$ cat config.mk
export PLATFORM = ihp-sg13g2
export DESIGN_NAME = pc_fetch
export DESIGN_NICKNAME = d
export VERILOG_FILES = /design/src/rtl/pc_fetch.sv
export SDC_FILE = /design/constraint.sdc
export NUM_CORES = 1
export LEC_CHECK = 0
export ABC_CLOCK_PERIOD_IN_PS = 3300
export BUFFER_PORTS_ARGS = -buffer_cell sg13g2_buf_2
export CAP_MARGIN = 20
export CORE_AREA = 17 17 166 169
export CTS_CLUSTER_DIAMETER = 200
export DETAILED_ROUTE_END_ITERATION = 7
export DIE_AREA = 0 0 183 186
export HOLD_SLACK_MARGIN = 0.03
export PLACE_DENSITY = 0.74
export SLEW_MARGIN = 40
export SYNTH_ARGS = -nofsm -noshare
export SYNTH_HDL_FRONTEND = slang
export SYNTH_SLANG_ARGS = --single-unit
$ cat constraint.sdc
create_clock -name clk -period 3.3 [get_ports clk]
set_clock_uncertainty 0.1 [all_clocks]
set_input_delay 0.66 -clock clk [delete_from_list [all_inputs] [get_ports clk]]
set_output_delay 0.66 -clock clk [all_outputs]
set_load 0.005 [all_outputs]
$ cat src/rtl/pc_fetch.sv
// rtl/pc_fetch.sv - instruction fetch stage: one outstanding bus request, redirect and misaligned-PC handling
module pc_fetch #(
   parameter int               XLEN     = 32,
   parameter logic [XLEN-1:0]  RST_ADDR = '0,
   parameter logic [XLEN-1:0]  NOP_INST = XLEN'(32'h0000_0013)
) (
   input  logic            clk,
   input  logic            rst_n,
   input  logic            pipe_stall,
   input  logic            trap_flag,
   input  logic [XLEN-1:0] trap_pc,
   input  logic            ex_is_mret_inst,
   input  logic [XLEN-1:0] mret_pc,
   input  logic            ex_bj_flag,
   input  logic [XLEN-1:0] ex_bj_pc,
   output logic            ibus_req,
   output logic [XLEN-1:0] ibus_addr,
   input  logic            ibus_gnt,
   input  logic            ibus_rvalid,
   input  logic [XLEN-1:0] ibus_rdata,
   output logic            if_out_valid,
   input  logic            id_allowin,
   output logic [XLEN-1:0] if_pc,
   output logic [XLEN-1:0] if_inst,
   output logic            if_exp_flag,
   output logic            if_inst_addr_misal
);

   typedef enum logic [1:0] {S_IDLE, S_REQ, S_WAIT, S_HOLD} state_e;

   state_e          state_q;
   logic [XLEN-1:0] fetch_pc_q;
   logic            discard_q;
   logic            out_valid_q;
   logic [XLEN-1:0] if_pc_q;
   logic [XLEN-1:0] if_inst_q;
   logic            exp_q;
   logic            misal_q;

   logic            redirect;
   logic [XLEN-1:0] redirect_pc;
   logic            pc_misal;
   logic            accept;

   assign redirect = trap_flag | ex_is_mret_inst | ex_bj_flag;
   assign pc_misal = |fetch_pc_q[1:0];
   assign accept   = id_allowin & ~pipe_stall;

   always_comb begin
      redirect_pc = ex_bj_pc;
      if (trap_flag)
         redirect_pc = trap_pc;
      else if (ex_is_mret_inst)
         redirect_pc = mret_pc;
   end

   // A misaligned PC never reaches the bus; it is turned into an exception in HOLD.
   assign ibus_req           = (state_q == S_REQ) & ~pc_misal;
   assign ibus_addr          = fetch_pc_q;
   assign if_out_valid       = out_valid_q;
   assign if_pc              = if_pc_q;
   assign if_inst            = if_inst_q;
   assign if_exp_flag        = exp_q;
   assign if_inst_addr_misal = misal_q;

   always_ff @(posedge clk or negedge rst_n) begin
      if (!rst_n) begin
         state_q     <= S_IDLE;
         fetch_pc_q  <= RST_ADDR;
         discard_q   <= 1'b0;
         out_valid_q <= 1'b0;
         if_pc_q     <= RST_ADDR;
         if_inst_q   <= NOP_INST;
         exp_q       <= 1'b0;
         misal_q     <= 1'b0;
      end else begin
         case (state_q)
            S_IDLE: begin
               state_q <= S_REQ;
               if (redirect)
                  fetch_pc_q <= redirect_pc;
            end
            S_REQ: begin
               if (redirect) begin
                  fetch_pc_q <= redirect_pc;
                  if (ibus_req && ibus_gnt) begin
                     discard_q <= 1'b1;
                     state_q   <= S_WAIT;
                  end
               end else if (pc_misal) begin
                  state_q     <= S_HOLD;
                  out_valid_q <= 1'b1;
                  if_pc_q     <= fetch_pc_q;
                  if_inst_q   <= NOP_INST;
                  exp_q       <= 1'b1;
                  misal_q     <= 1'b1;
               end else if (ibus_gnt) begin
                  state_q <= S_WAIT;
               end
            end
            S_WAIT: begin
               if (ibus_rvalid) begin
                  if (redirect || discard_q) begin
                     // Response belongs to a flushed path: drop it and refetch.
                     discard_q <= 1'b0;
                     state_q   <= S_REQ;
                     if (redirect)
                        fetch_pc_q <= redirect_pc;
                  end else begin
                     state_q     <= S_HOLD;
                     out_valid_q <= 1'b1;
                     if_pc_q     <= fetch_pc_q;
                     if_inst_q   <= ibus_rdata;
                     exp_q       <= 1'b0;
                     misal_q     <= 1'b0;
                  end
               end else if (redirect) begin
                  discard_q  <= 1'b1;
                  fetch_pc_q <= redirect_pc;
               end
            end
            S_HOLD: begin
               if (redirect) begin
                  fetch_pc_q  <= redirect_pc;
                  out_valid_q <= 1'b0;
                  state_q     <= S_REQ;
               end else if (accept) begin
                  fetch_pc_q  <= fetch_pc_q + XLEN'(4);
                  out_valid_q <= 1'b0;
                  state_q     <= S_REQ;
               end
            end
            default: state_q <= S_IDLE;
         endcase
      end
   end

endmodule

==> results of run 1 <==
-- registers in the layout (all words and copies together) (netlist names) --
name,cells
if_inst,32
if_out_valid,1
discard_q,1
ibus_addr,32
if_pc,32
state_q,2
if_inst_addr_misal,1
-- worst paths after layout --
| check | startpoint | endpoint | slack [ns] | cells after the start |
|---|---|---|---|---|
| worst max-delay path | trap_flag | if_inst[6] | 1.23 | 8 |
| worst min register to register | if_pc[15] | if_pc[15] | 0.19 | 2 |
| min in group asynchronous | rst_n | state_q[0] | 0.51 | 1 |
| worst min-delay path | if_pc[15] | if_pc[15] | 0.19 | 2 |
| max in group asynchronous | rst_n | if_inst[15] | 1.75 | 4 |
| worst max register to register | state_q[1] | ibus_addr[15] | 1.44 | 7 |
-- cells in the final DEF, fill, tap and decap left out, types with 2 or more instances in the layout --
cell type / count
nor2b_1: 7
nand3_1: 15
a22oi_1: 43
nor3_2: 2
nor3_1: 7
a221oi_1: 15
xnor2_1: 2
o21ai_1: 59
nand3b_1: 3
buf_2: 237
nand2b_1: 16
inv_1: 71
and4_1: 8
nor4_1: 4
or3_1: 4
nand2_1: 53
a21o_1: 10
and2_1: 9
nor4_2: 2
nand4_1: 10
mux2_1: 43
nor2_1: 23
and3_1: 5
buf_1: 66
dfrbpq_1: 101
buf_16: 16
a21oi_1: 37
-- metal layers --
layer | routed length (um) | vias to the layer above | GRT usage, %
Metal1 | - | 2701 | -
Metal2 | 13400 | 2462 | 25.1
Metal3 | 12100 | 147 | 16.3
Metal4 | 826 | 8 | 0.362
Metal5 | 12 | - | 0
-- final cells by class --
cell class	count	area, sq um	area share [%]
sequential	101	4950	38.7
inverter	60	327	2.56
timing repair buffer	303	2630	20.6
clock buffer	17	749	5.87
clock inverter	11	59.9	0.469
multi-input combinational	379	4060	31.8
-- cell families after synthesis --
family / Yosys count / share of synthesized area (%)
AND/OR/NAND/NOR: 169 / 15.8
AO/OA/AOI/OAI: 164 / 17.2
buffers and inverters: 106 / 8.01
flip-flops: 101 / 50.6
multiplexers: 43 / 7.97
XOR/XNOR: 3 / 0.445
-- stage by stage --
stage                     cell area [sq um]  util, %  setup slack, ns  instances
after CTS                             12800     58.4             1.28        871
after floorplan                        9790        -             1.54        586
final                                 12800     58.4             1.23        871
after global placement                12000     54.7             1.05        843
after detailed placement              12000     54.7            0.955        843
after global routing                  12800     58.4             1.12        871
-- critical path, cell delays in order --
cell      delay [ns]
buf_2           0.07
nor3_2          0.27
nand3b_1        0.24
nor2_1          0.36
buf_1           0.22
buf_1           0.18
a22oi_1         0.10
inv_1           0.04
-- power by group --
part,switching (mW),internal [mW]
logic,0.325,0.356
registers,0.137,2.04
clock network,0.365,0.735
==> impl_metrics.toml, run 1 <==
[global_routing]
grt_pass1_wl_mm = 39.0
grt_max_degree = 17
antenna_found_initial = 0
grt_usage_pct = 10.2
first_global_vias = 5442
grt.overflow.total = 0

[detailed_routing]
drt_wl_total_mm = 26.3
drc = 0
via_per_inst = 6.11
dr_total_vias = 5318
drt_iter0_drc = 367
routedWlPerCell_um = 30.2
drtPass1Iterations = 5
antenna_left = 0

[logic_synthesis]
synth-seq-cells = 101
ys_types = 30
synth_top_area_cell = "dfrbpq_1"
ys.flop_type = "dfrbpq_1"
syn_area_sq_mm = 0.00979
synth_top_area_share_pct = 50.6
syn-num-nets = 723
synth_commonest_cells = "101 x dfrbpq_1, 60 x inv_1, 59 x o21ai_1, 53 x nand2_1"
syn-mean-instance-area_sq_um = 16.7
syn_inst = 586
synth.most_common_cell = "dfrbpq_1"
synth_area_leaders = "dfrbpq_1 51%, mux2_1 8.0%, o21ai_1 5.5%"
ys_warn_count = 1
synth_seq_area_share_pct = 50.6

[timing]
finalCritPeriodShare_pct = 62.7
tightestPinTransition_ns = 0.410
period_needed_ns = 2.07
hold_viol_final = 0
setup_tns_ns = 0
hold_ws_ns = 0.186
setup_viol = 0
drv_slew = 0
max_slew_margin_pct = 83.6
rsz0062_at_grt = "false"
fmax_mhz = 483
fanout_violations = 1

[cts]
h-tree-depth = 4
clock_path_buffers = 2
cts_tree = "done"
cts_setup_buffers = 0
cts_hold_buf = 0
numCtsBuffers = 17
cts_root_buffer = "buf_8"
insertion_delay_ns = 0.30
cts_resized = 0
clkSinkCount = 101
path_clk_slew_ns = 0.03

[run]
maxCapViolCount = 0

[floorplan]
die_h_um = 186
fp.dieW_um = 183
die-area_sq_mm = 0.0340
row_count = 39
taps = 0
core_area_sq_mm = 0.0219
ios = 237
start_util_pct = 44.8

[final_layout]
drive_gt1_share_pct = 29.7
insertedDiodeCount = 0
area_growth_pct = 30.5
n_fill_cell = 1159
final_nets = 999

[placement]
gp_congestion = 0.614
dp_hpwl_mm = 21.7
io_buffers = 236

[pwr]
p_leak_nw = 658
powerDensity_mw_per_mm2 = 310
peakVddDrop_mv = 7.45
power_mw = 3.96

[run_status]
status = "finished with violations"
violations = "max-fanout violations"

[worst_setup_path]
critPathArrivalTime_ns = 2.15
criticalPathCategory = "input pin to flip-flop"
worst_setup_path_end_kind = "flip-flop"
cp_max_fo = 8
critPathLaunchType = "input pin"
cp.required_ns = 3.38

[hold_path]
hp-class = "flip-flop to flip-flop"
(Power assumes the default switching activity.)
==> run 2: changes to the inputs <==
- ABC_CLOCK_PERIOD_IN_PS: 3300 -> 1800
- PLACE_DENSITY: 0.74 -> 0.77
- clock period: 3.3 -> 1.8 ns (I/O delays scaled with it)
==> impl_metrics.toml, run 2 (same netlist as run 1, synthesis figures left out) <==
[run_status]
status = "finished with violations"
violations = "max-fanout violations"

[worst_setup_path]
path_cells = "nand3_1 > nor4_1 > and4_1 > nand4_1 > a221oi_1"
worst-path-stages = 5
cp.required_ns = 1.85
crit_path_max_incr_delay_ns = 0.30
path_buf_inv = 0
worst_setup_path_end_kind = "flip-flop"
critPathArrivalTime_ns = 1.64
crit_slowest_cell = "and4_1"
reg2regPathDepth = 5
cp_max_fo = 8
crit_path_end = "ibus_addr[31]"
criticalPathCategory = "flip-flop to flip-flop"
worstReg2RegEnd = "ibus_addr[31]"
crit_family = "simple AND/OR/NAND/NOR gates"
timing.rr.start = "ibus_addr[2]"
critPathLaunchType = "flip-flop"
regToRegSetupSlack_ns = 0.21
startpoint = "ibus_addr[2]"

[pwr]
powerDensity_mw_per_mm2 = 560
power_mw = 7.27
peakVddDrop_mv = 10.9
p_leak_nw = 644

[timing]
tightestPinTransition_ns = 0.376
period_needed_ns = 1.59
finalCritPeriodShare_pct = 88.6
fanout_violations = 1
hold_ws_ns = 0.108
drv_slew = 0
fmax_mhz = 627
setup_tns_ns = 0
hold_viol_final = 0
setup_viol = 0
rsz0062_at_grt = "false"
max_slew_margin_pct = 85.0

[global_routing]
grt_usage_pct = 9.90
antenna_found_initial = 0
first_global_vias = 5435
grt_pass1_wl_mm = 38.0
grt_max_degree = 17
grt.overflow.total = 0

[hold_path]
hp-class = "input pin to flip-flop"

[run]
maxCapViolCount = 0

[floorplan]
taps = 0
row_count = 39
die_h_um = 186
fp.dieW_um = 183
start_util_pct = 44.8
core_area_sq_mm = 0.0219
die-area_sq_mm = 0.0340
ios = 237

[final_layout]
drive_gt1_share_pct = 30.0
final_cells = 893
final_nets = 1021
area_growth_pct = 32.6
fin_area_sq_mm = 0.0130
mostFrequentLayoutCell = "buf_2"
most-common-layout-cells = "242 x buf_2, 101 x dfrbpq_1, 79 x buf_1"
insertedDiodeCount = 0

[cts]
cts_resized = 0
clock_path_buffers = 2
cts_setup_buffers = 0
cts_root_buffer = "buf_8"
numCtsBuffers = 17
h-tree-depth = 4
cts_tree = "done"
clkSinkCount = 101
path_clk_slew_ns = 0.03
cts_hold_buf = 0
insertion_delay_ns = 0.29

[placement]
placedCellCount = 865
dpl_cell_area_sq_mm = 0.0122
gp_congestion = 0.592
io_buffers = 236
dp_hpwl_mm = 21.3

[detailed_routing]
drtPass1Iterations = 4
antenna_left = 0
dr_total_vias = 5223
routedWlPerCell_um = 28.6
wl_metal2_mm = 13.1
dr_wl_metal4_um = 645
metal3RoutedLength_mm = 11.8
maxUsedRoutingLayer = "Metal5"
drc = 0
drt_wl_total_mm = 25.5
via_per_inst = 5.85
drt_iter0_drc = 274
run 2: final cells by class:
class	count	area, sq um
Inverter	60	327
Timing Repair Buffer	325	2840
Sequential cell	101	4950
Clock buffer	17	749
Multi-Input combinational cell	379	4060
Clock inverter	11	59.9
Fill cell	1161	8890
run 2: metrics by stage:
stage	setup WS, ns	utilization [%]
floorplan	0.337	-
global placement	0.195	55.6
detailed placement	0.109	55.6
CTS	0.198	59.3
global route	0.0482	59.3
finish	0.205	59.3
run 2: where the power goes:
| group | switching, mW | internal [mW] |
|---|---|---|
| combinational | 0.590 | 0.666 |
| sequential | 0.241 | 3.75 |
| clock | 0.675 | 1.35 |
run 2: metal layers:
metal	vias to the layer above	track usage (%)
Metal2	2371	24.3
Metal3	98	16.1
Metal1	2752	-
Metal4	2	0.188
Metal5	-	0
run 2: how the worst min path moves through the flow:
stage / startpoint / end / slack (ns) / depth (start not counted)
detailed placement: if_pc[7] / if_pc[7] / 0.18 / 2
CTS: ibus_rdata[4] / if_inst[4] / 0.09 / 2
floorplan: if_inst[0] / if_inst[0] / 0.16 / 2
global route: ibus_rdata[1] / if_inst[1] / 0.08 / 2
global placement: if_pc[25] / if_pc[25] / 0.17 / 2
finish: ibus_rdata[4] / if_inst[4] / 0.11 / 2
==> run 3: changes to the inputs <==
- CTS_BUF_LIST: default -> sg13g2_buf_16
- REMOVE_ABC_BUFFERS: default -> 1
==> impl_metrics.toml, run 3 (same netlist as run 1, synthesis figures left out) <==
[timing]
setup_ws_ns = 0.225
drv_slew = 0
finalCritPeriodShare_pct = 87.5
tightestPinTransition_ns = 0.504
fanout_violations = 1
hold_viol_final = 0
setup_tns_ns = 0
hold_ws_ns = 0.182
setup_viol = 0
rsz0062_at_grt = "false"
max_slew_margin_pct = 79.9
period_needed_ns = 1.57
fmax_mhz = 635

[final_layout]
drive_gt1_share_pct = 31.7
final_core_util_pct = 59.4
final_nets = 1015
area_growth_pct = 32.8
multiInputGateArea_sq_mm = 0.00406
fin_area_sq_mm = 0.0130
insertedDiodeCount = 0
seq_area_sq_mm = 0.00495
n_fill_cell = 1166
final_cells = 887
mostFrequentLayoutCell = "buf_2"
most-common-layout-cells = "252 x buf_2, 101 x dfrbpq_1, 71 x inv_1"

[run_status]
status = "finished with violations"
violations = "max-fanout violations"

[floorplan]
ios = 237
row_count = 39
taps = 0
core_area_sq_mm = 0.0219
fp.dieW_um = 183
die_h_um = 186
die-area_sq_mm = 0.0340
start_util_pct = 44.8

[detailed_routing]
drtPass1Iterations = 4
drt_iter0_drc = 376
dr_total_vias = 5197
wl_metal2_mm = 12.6
antenna_left = 0
maxUsedRoutingLayer = "Metal5"
metal3RoutedLength_mm = 12.0
routedWlPerCell_um = 28.6
via_per_inst = 5.86
drc = 0
drt_wl_total_mm = 25.3
dr_wl_metal4_um = 694

[global_routing]
grt_pass1_wl_mm = 37.7
grt.overflow.total = 0
first_global_vias = 5351
grt_usage_pct = 9.78
grt_max_degree = 17
antenna_found_initial = 0

[worst_setup_path]
criticalPathCategory = "flip-flop to flip-flop"
critPathArrivalTime_ns = 1.56
worst_setup_path_end_kind = "flip-flop"
critPathLaunchType = "flip-flop"
cp_max_fo = 7
cp.required_ns = 1.79
reg2regPathDepth = 7
regToRegSetupSlack_ns = 0.23

[pwr]
power_mw = 7.31
peakVddDrop_mv = 11.7
powerDensity_mw_per_mm2 = 562
p_leak_nw = 644

[cts]
h-tree-depth = 4
cts_root_buffer = "buf_16"
cts_tree = "done"
clkSinkCount = 101
clock_path_buffers = 2
path_clk_slew_ns = 0.03
numCtsBuffers = 17
cts_hold_buf = 0
insertion_delay_ns = 0.22

[hold_path]
min_path_cells = 2
hp-class = "flip-flop to flip-flop"

[placement]
dpl_worst_slack_ns = 0.107
placedCellCount = 859
gp_congestion = 0.551
dpl_cell_area_sq_mm = 0.0122
dp_hpwl_mm = 21.1
io_buffers = 236

[run]
maxCapViolCount = 0
run 3: cell count changes in the layout (fill, tap and decap cells not counted):
cell / before / now
buf_8: 2 / 1
buf_1: 79 / 60
buf_16: 16 / 17
buf_2: 242 / 252
buf_4: 3 / 6
run 3: final cells by class:
type | instances | share of cell area (%)
sequential | 101 | 38.1
multi-input combinational | 379 | 31.2
timing repair buffer | 319 | 21.8
clock buffer | 17 | 5.93
inverter | 60 | 2.51
clock inverter | 11 | 0.461
run 3: path summary, 6_finish.rpt:
| path | start | end |
|---|---|---|
| worst max-delay path | ibus_addr[2] | ibus_addr[16] |
| worst min register to register | if_pc[25] | if_pc[25] |
| worst min-delay path | if_pc[25] | if_pc[25] |
| max in group asynchronous | rst_n | ibus_addr[11] |
| worst max register to register | ibus_addr[2] | ibus_addr[16] |
| min in group asynchronous | rst_n | if_pc[28] |
run 3: what timing repair did:
action                                  CTS  global route
resized for setup                         0             0
setup buffers                             0             0
endpoints found under the setup margin    0             1
run 3: report_power, final:
group          internal (mW)  total, mW  switching (mW)
clock                   1.38       2.06           0.676
combinational          0.675       1.27           0.592
sequential              3.75       3.98           0.236
total                   5.80       7.31            1.50
run 3: critical path, stage by stage (launching register included):
cell and delay [ns]:
dfrbpq_1 0.26, nand3_1 0.13, buf_1 0.18, nor4_2 0.31, buf_1 0.17, nand4_1 0.14
o21ai_1 0.07, a22oi_1 0.08
run 3: metal layers:
layer | vias up | GRT usage [%]
Metal1 | 2731 | -
Metal2 | 2355 | 23.9
Metal3 | 107 | 16.1
Metal4 | 4 | 0.0804
Metal5 | - | 0
